==> config.mk <==
export PLATFORM = asap7
export DESIGN_NAME = sonic_meas_sched
export DESIGN_NICKNAME = d
export VERILOG_FILES = /design/src/rtl/sonic_meas_sched.sv
export SDC_FILE = /design/constraint.sdc
export NUM_CORES = 1
export LEC_CHECK = 0
export CAP_MARGIN = 20
export CORE_UTILIZATION = 37
export CORNER = WC
export CTS_BUF_LIST = BUFx8_ASAP7_75t_R
export DETAILED_ROUTE_END_ITERATION = 6
export DONT_BUFFER_PORTS = 1
export PLACE_DENSITY = 0.58
export SYNTH_ARGS = -nofsm -noshare
export SYNTH_HDL_FRONTEND = slang
export SYNTH_SLANG_ARGS = --single-unit
==> constraint.sdc <==
# times in ps, capacitances in fF
create_clock -name clk -period 2090 [get_ports clk]
set_input_delay 313.5 -clock clk [delete_from_list [all_inputs] [get_ports clk]]
set_output_delay 313.5 -clock clk [all_outputs]
set_load 0.5 [all_outputs]
==> src/rtl/sonic_meas_sched.sv <==
// Measurement scheduler for one ultrasonic ranger: triggers the sensor periodically or on
// demand, tracks its busy handshake, captures samples and keeps a running average.
module sonic_meas_sched #(
    parameter int PERIOD_CYC = 5_000_000,
    parameter int AVG_LOG2   = 2,
    parameter int ECHO_MAX   = 1_850_000,
    parameter int WDOG_CYC   = 2_500_000
) (
    input  logic        clk,
    input  logic        rst,
    input  logic        enable,
    input  logic        oneshot,
    output logic        sns_req,
    input  logic        sns_busy,
    input  logic [31:0] sns_data,
    output logic [31:0] dist_raw,
    output logic [31:0] dist_avg,
    output logic        avg_ready,
    output logic        dist_valid,
    output logic        out_of_range,
    output logic        overrun,
    output logic        wdog_err,
    output logic [15:0] meas_count
);

    localparam int DEPTH = 1 << AVG_LOG2;
    localparam int PW    = (PERIOD_CYC > 2) ? $clog2(PERIOD_CYC) : 1;
    localparam int WW    = $clog2(WDOG_CYC + 1);
    localparam int SW    = 32 + AVG_LOG2;
    localparam int PTRW  = (AVG_LOG2 > 0) ? AVG_LOG2 : 1;

    typedef enum logic [2:0] {
        S_IDLE,
        S_REQ,
        S_WAIT_BUSY,
        S_WAIT_DONE,
        S_CAPTURE,
        S_HOLDOFF
    } state_t;

    state_t            state, state_next;
    logic [PW-1:0]     timer;
    logic              pending;
    logic [1:0]        retry_cnt;
    logic [1:0]        wait_cnt;
    logic [WW-1:0]     wdog_cnt;
    logic [31:0]       ring [DEPTH];
    logic [PTRW-1:0]   wr_ptr;
    logic [AVG_LOG2:0] fill;
    logic [SW-1:0]     sum;

    logic tick, trigger, wdog_set, in_range;

    assign tick      = enable && (timer == PW'(PERIOD_CYC - 1));
    assign trigger   = tick || oneshot;
    assign in_range  = sns_data < 32'(ECHO_MAX);
    assign sns_req   = (state == S_REQ);
    assign avg_ready = (fill == (AVG_LOG2 + 1)'(DEPTH));
    assign dist_avg  = sum[SW-1:AVG_LOG2];

    // NOTE: every signal written here gets a default first, so no path leaves it
    // unassigned and no latch is inferred.
    always_comb begin
        state_next = state;
        wdog_set   = 1'b0;
        case (state)
            S_IDLE:      if (pending) state_next = S_REQ;
            S_REQ:       state_next = S_WAIT_BUSY;
            S_WAIT_BUSY: begin
                if (sns_busy) begin
                    state_next = S_WAIT_DONE;
                end else if (wait_cnt == 2'd3) begin
                    if (retry_cnt < 2'd3) begin
                        state_next = S_REQ;
                    end else begin
                        wdog_set   = 1'b1;
                        state_next = S_HOLDOFF;
                    end
                end
            end
            S_WAIT_DONE: begin
                if (!sns_busy) begin
                    state_next = S_CAPTURE;
                end else if (wdog_cnt == WW'(WDOG_CYC - 1)) begin
                    wdog_set   = 1'b1;
                    state_next = S_HOLDOFF;
                end
            end
            S_CAPTURE:   state_next = S_HOLDOFF;
            S_HOLDOFF:   state_next = S_IDLE;
            default:     state_next = S_IDLE;
        endcase
    end

    // NOTE: state is updated with non-blocking assignments so every register samples
    // the values from before the edge, independent of statement order.
    always_ff @(posedge clk) begin
        if (rst) begin
            state        <= S_IDLE;
            timer        <= '0;
            pending      <= 1'b0;
            overrun      <= 1'b0;
            wdog_err     <= 1'b0;
            retry_cnt    <= '0;
            wait_cnt     <= '0;
            wdog_cnt     <= '0;
            dist_raw     <= '0;
            out_of_range <= 1'b0;
            meas_count   <= '0;
            dist_valid   <= 1'b0;
            wr_ptr       <= '0;
            fill         <= '0;
            sum          <= '0;
            // NOTE: the ring is cleared on reset because the average is read before
            // the buffer has filled, so stale entries would show up in dist_avg.
            for (int i = 0; i < DEPTH; i++) ring[i] <= '0;
        end else begin
            state      <= state_next;
            dist_valid <= (state == S_CAPTURE);

            if (!enable || tick) timer <= '0;
            else                 timer <= timer + 1'b1;

            // A trigger is accepted only into an empty pending slot; the slot empties
            // when the scheduler launches the request.
            if (trigger && !pending)             pending <= 1'b1;
            else if (state == S_IDLE && pending) pending <= 1'b0;

            if (trigger && pending) overrun  <= 1'b1;
            if (wdog_set)           wdog_err <= 1'b1;

            if (state == S_IDLE)                     retry_cnt <= '0;
            else if (state == S_REQ)                 retry_cnt <= retry_cnt + 1'b1;
            else if (state == S_WAIT_BUSY && sns_busy) retry_cnt <= '0;

            wait_cnt <= (state == S_WAIT_BUSY) ? wait_cnt + 1'b1 : 2'd0;
            wdog_cnt <= (state == S_WAIT_DONE) ? wdog_cnt + 1'b1 : '0;

            if (state == S_CAPTURE) begin
                dist_raw     <= sns_data;
                out_of_range <= !in_range;
                meas_count   <= meas_count + 1'b1;
                if (in_range) begin
                    ring[wr_ptr] <= sns_data;
                    sum          <= sum - SW'(ring[wr_ptr]) + SW'(sns_data);
                    wr_ptr       <= (wr_ptr == PTRW'(DEPTH - 1)) ? '0 : wr_ptr + 1'b1;
                    if (!avg_ready) fill <= fill + 1'b1;
                end
            end
        end
    end

endmodule

==> flow_summary.ini, run 1 <==
[yosys]
yosysTopAreaCellShare_pct = 32.50
ys_seq_elements = 230
synth.avg_cell_area_um2 = 0.1212
async_flop_share_pct = 0
synth_common_cells = BUFx2 (250), DFFHQNx1 (230), NAND2x1 (211)
yosysSeqAreaShare_pct = 32.50
yosys_most_used_dff = DFFHQNx1
syn-num-nets = 1761
ys_types = 36
netlist_instances = 1703
synth.most_common_cell = BUFx2
synth_area_um2 = 206.4
synth_warnings = 1
yosysTopAreaCell = DFFHQNx1
yosys-top-cells-area = DFFHQNx1 (32%), OA211x2 (9.7%), NAND2x1 (8.9%)

[critical_path]
crit_type = register to register
end_kind = register
crit_path_max_fanout = 34
arrival_ps = 1193
start_kind = register
crit_buf_inv = 2
slowest_delay_ps = 166
critical_path.top_delay_family = adder cells
cpMaxStageDelayCell = DFFHQNx2
required_ps = 2189
path_cells = BUFx2 -> NAND2x1 -> OA211x2 -> AO21x1 -> FAx1 -> INVx1 -> FAx1 -> MAJx2 -> MAJx2 -> AO21x1 -> OR4x1 -> NAND3x1 -> AND4x1 -> OR3x1 -> AND4x1 -> OA21x2

[cts]
postCtsSetupBuffers = 0
cts_buffers = 31
postCtsHoldBufs = 0
root_buffer = BUFx8
cts_sinks = 230
cts_resized = 0
clk_pin_slew_ps = 22
h-tree-depth = 1
clockBufferDepth = 3
cts_tree = built
clk_latency_ps = 123

[sta]
rsz0062_at_grt = false
fin_ws_ps = 996.1
skew_ps = 8.983
finalCritPeriodShare_pct = 52.34
finalCriticalPeriod_ps = 1094
hold_ws_ps = 89.28
hold_viol = 0
slew-limit-headroom_pct = 22.00
max_freq_mhz = 914.1
finalSetupTns_ps = 0
worstMarginPinSlew_ps = 249.6
maxSlewViolCount = 0
setup_violations = 0

[routing]
finalWirelength_mm = 4.192
drtAntennaViolNets = 0
drt-initial-drc-count = 344
dr.pass1.iters = 4
vias_per_cell = 7.798
drc_errors = 0
routedWlPerCell_um = 2.472
via_count = 13225

[pwr]
swShare_pct = 24.20
intPower_uw = 173.3
irDropWorstVdd_v = 0.0003446
p_seq_share_pct = 46.3
power_frac_comb_pct = 14.9
clock_power_share_pct = 38.8
p_leak_nw = 2603
power_switching_uw = 56.16
pwr_density_cell_mw_per_mm2 = 1149

[die]
chipHeight_um = 25.62
initial_core_util_pct = 37.31
die-area_um2 = 656.2
die_x_um = 25.62
io_pins = 123
fp.coreArea_um2 = 553.0
row_count = 87

[final_layout]
n_antenna_cell = 0
layout.nets = 1556
drive_above_1_share_pct = 33.05
area_growth_pct = -2.105
post-route-util_pct = 36.53

[global_routing]
grt_pass1_wl_mm = 6.455
grt_pass1_vias = 11916
grt_util_all_layers_pct = 7.597
grt_max_degree = 71
grt_overflow = 0

[placed_design]
post-place-ws_ps = 997.4
dp_hpwl_mm = 3.012
gp_congestion = 0.5450
numPortBuffers = 0

[min_path]
hold_path_class = register to register

[run_status]
status = finished, final reports clean

[flow_run]
max_cap_viol_count = 0
[registers in the layout, summed over array words and instances, names as in the netlist, 2 cells and up, named ones only]
signal	count
state	3
meas_count	16
dist_raw	32
fill	3
retry_cnt	2
ring	84
timer	23
wait_cnt	2
sum	34
wdog_cnt	22
wr_ptr	2
[kinds of logic after synthesis]
group                    count (synthesis)  share of synthesized area [%]
buffers and inverters                  421                          12.46
AND/OR/NAND/NOR                        541                          23.64
adder cells (fa/ha/maj)                 37                          3.095
flip-flops                             230                          32.50
XOR/XNOR                                78                          6.069
AO/OA/AOI/OAI                          396                          22.24
[cells in the final DEF (no fill, tap or decap), drive strengths merged, types with 17 or more instances in the layout]
cell type / n
OR4: 17
DFFHQN: 230
AND2: 73
AND3: 85
FA: 21
INV: 188
OA211: 171
OR2: 51
AND4: 18
OR3: 55
XOR2: 46
NAND2: 211
XNOR2: 32
BUF: 52
OAI21: 45
AOI21: 19
AO21: 77
OA21: 41
[stage by stage]
stage / instances / power [mW] / area [µm²]
finish: 1696 / 0.2321 / 202.0
floorplan: 1703 / 0.1441 / 206.4
detailed placement: 1639 / 0.1455 / 194.2
global route: 1696 / 0.2395 / 202.0
CTS: 1696 / 0.2340 / 202.0
global placement: 1639 / 0.1453 / 194.2
[cell type report]
class	count	area (µm²)
sequential	230	67.08
fill	2558	351.0
clock inverter	17	0.8019
multi-input combinational	1052	113.6
timing repair buffer	12	0.9331
clock buffer	40	6.998
tap	174	5.074
inverter	171	7.538
[power groups by stage]
stage | registers [mW] | logic (mW) | clock network (mW)
2_1_floorplan | 0.111 | 0.0333 | 0
3_3_place_gp | 0.111 | 0.0344 | 0
3_5_place_dp | 0.111 | 0.0345 | 0
4_1_cts | 0.107 | 0.0346 | 0.0919
5_1_grt | 0.107 | 0.0363 | 0.0957
6_report | 0.107 | 0.0346 | 0.0900
[path summary, 6_finish.rpt]
check | startpoint | end | slack (ps) | cells past startpoint
worst min register to register | out_of_range | out_of_range | 89 | 1
worst max register to register | register | sum[32] | 996 | 16
worst min-delay path | out_of_range | out_of_range | 89 | 1
worst max-delay path | register | sum[32] | 996 | 16
[worst register-to-register path, stage delays in order, from the launching register on]
cell and delay, ps:
DFFHQNx2 166, BUFx2 145, NAND2x1 32, OA211x2 61
AO21x1 41, FAx1 122, INVx1 40, FAx1 44
MAJx2 53, MAJx2 53, AO21x1 38, OR4x1 65
NAND3x1 27, AND4x1 69, OR3x1 36, AND4x1 46
OA21x2 33
[layer usage]
layer | global-route usage (%) | wire, µm | vias to the layer above
M2 | 18.80 | 1824 | 7380
M6 | 0 | 0 | 0
M3 | 14.67 | 1925 | 584
M7 | 0 | 0 | -
M4 | 2.324 | 344 | 102
M5 | 1.213 | 97 | 0
M1 | - | - | 5159
Power figures use the tool's default switching activity.
==> run 2, diff against run 1 <==
Clock period 2090 ps to 1140 ps, I/O delays scaled along.
==> run 2 against run 1 <==
Net effect:
- cell area barely moved
- sequential power is 84% higher
- die area unchanged
- combinational power is 79% higher
- final cell count did not move
- clock power increased by 83%
- non-clock buffer count increased by 1
- sequential share of layout area hardly changed
- via count increased by 0.16%
- largest cell class unchanged
- largest power group unchanged
==> flow_summary.ini, run 2 (synthesized netlist as in run 1, its figures left out) <==
[placed_design]
numPortBuffers = 0
dpl_cell_area_um2 = 194.4
gp_congestion = 0.5489
dp_hpwl_mm = 2.968

[cts]
root_buffer = BUFx8
clk_latency_ps = 125
h-tree-depth = 1
cts_buffers = 31
clockBufferDepth = 3
postCtsHoldBufs = 0
cts_resized = 0
cts_tree = built
cts_sinks = 230
postCtsSetupBuffers = 0
clk_pin_slew_ps = 22

[sta]
finalCriticalPeriod_ps = 1006
slew-limit-headroom_pct = 18.19
skew_ps = 9.419
maxSlewViolCount = 0
setup_violations = 0
max_freq_mhz = 993.7
hold_viol = 0
finalSetupTns_ps = 0
finalCritPeriodShare_pct = 88.27
worstMarginPinSlew_ps = 261.8
hold_ws_ps = 38.14
rsz0062_at_grt = false

[critical_path]
start_kind = register
reg2reg_to = sum[32]
r2r_cells = 16
end_kind = register
crit_path_max_fanout = 50
reg2reg_slack_ps = 134
arrival_ps = 1108
required_ps = 1241
crit_type = register to register

[final_layout]
final_common_cell = DFFHQNx1
design_area_um2 = 202.2
n_antenna_cell = 0
n_fill_cell = 2577
largest_register = ring
layout.nets = 1557
area_growth_pct = -2.013
top_regs = ring (84), sum (34), dist_raw (32)
post-route-util_pct = 36.56
largest_register_ffs = 84
mostFrequentLayoutCells = DFFHQNx1 (229), NAND2x1 (211), INVx1 (179), OA211x2 (171), AND3x1 (85)
drive_above_1_share_pct = 33.31

[routing]
vias_per_cell = 7.810
dr.pass1.iters = 4
finalWirelength_mm = 4.158
via_count = 13246
routedWlPerCell_um = 2.452
m3_length_mm = 1.914
wl_m4_um = 350
drt-initial-drc-count = 323
drc_errors = 0
drtAntennaViolNets = 0
drt-m2-wl_mm = 1.803

[pwr]
intPower_uw = 316.3
irDropWorstVdd_v = 0.0008364
power_switching_uw = 104.3
finalPower_uw = 423.2
p_leak_nw = 2611
power_frac_comb_pct = 14.6
pwr_density_cell_mw_per_mm2 = 2093
clock_power_share_pct = 38.9
swShare_pct = 24.64
p_seq_share_pct = 46.5

[die]
fp.coreArea_um2 = 553.0
row_count = 87
die-area_um2 = 656.2
io_pins = 123
chipHeight_um = 25.62
die_x_um = 25.62
initial_core_util_pct = 37.31

[flow_run]
max_cap_viol_count = 0

[min_path]
hold_end = sum[22]
hold_path_class = input pin to register
holdPathStages = 1
hp-start = rst

[global_routing]
grt_util_all_layers_pct = 7.535
grt_pass1_wl_mm = 6.416
grt_pass1_vias = 12007
grt_max_degree = 104
grt_overflow = 0

[run_status]
status = finished, final reports clean
run 2: worst max path at each step:
stage | depth (start not counted) | slack [ps] | endpoint
after CTS | 16 | 134 | sum[32]
after global placement | 16 | 147 | sum[32]
after global routing | 16 | 84 | sum[32]
final | 16 | 134 | sum[32]
after floorplan | 18 | 240 | sum[20]
after detailed placement | 16 | 138 | sum[32]
run 2: worst max-delay path, cell delays in order (launching register included):
cell      delay [ps]
DFFHQNx2         125
BUFx5             98
NAND2x1           23
OA211x2           58
AO21x1            41
FAx1             122
INVx1             41
FAx1              45
MAJx2             53
MAJx2             53
AO21x1            37
OR4x1             65
NAND3x1           26
AND4x1            68
OA21x2            44
OA31x2            37
OA21x2            32
run 2: layer usage:
layer | GRT usage, % | part of all wire [%] | vias up
M7 | 0 | 0 | -
M3 | 14.52 | 46 | 586
M6 | 0 | 0 | 0
M4 | 2.211 | 8.4 | 101
M5 | 1.225 | 2.1 | 0
M1 | - | - | 5160
M2 | 18.75 | 43 | 7399
run 2: power groups by stage:
stage                     clock (mW)  sequential, mW  combinational, mW
after detailed placement           0           0.203             0.0617
after floorplan                    0           0.203             0.0592
after global placement             0           0.203             0.0616
after CTS                      0.168           0.196             0.0620
after global routing           0.175           0.197             0.0650
final                          0.165           0.197             0.0620
run 2: layout make-up:
cell class | instances | area, µm² | share of cell area [%]
inverters | 171 | 7.538 | 3.728
repair buffers | 13 | 1.152 | 0.5696
clock inverters | 17 | 0.9477 | 0.4687
multi-input cells | 1052 | 113.6 | 56.18
clock buffers | 39 | 6.823 | 3.374
well taps | 174 | 5.074 | 2.509
flip-flops and latches | 230 | 67.08 | 33.17
run 2: stage by stage:
stage                     setup slack (ps)  cells
after CTS                            133.9   1696
after floorplan                      239.9   1703
after global routing                 84.46   1696
after global placement               146.8   1640
after detailed placement             138.1   1640
final                                133.7   1696
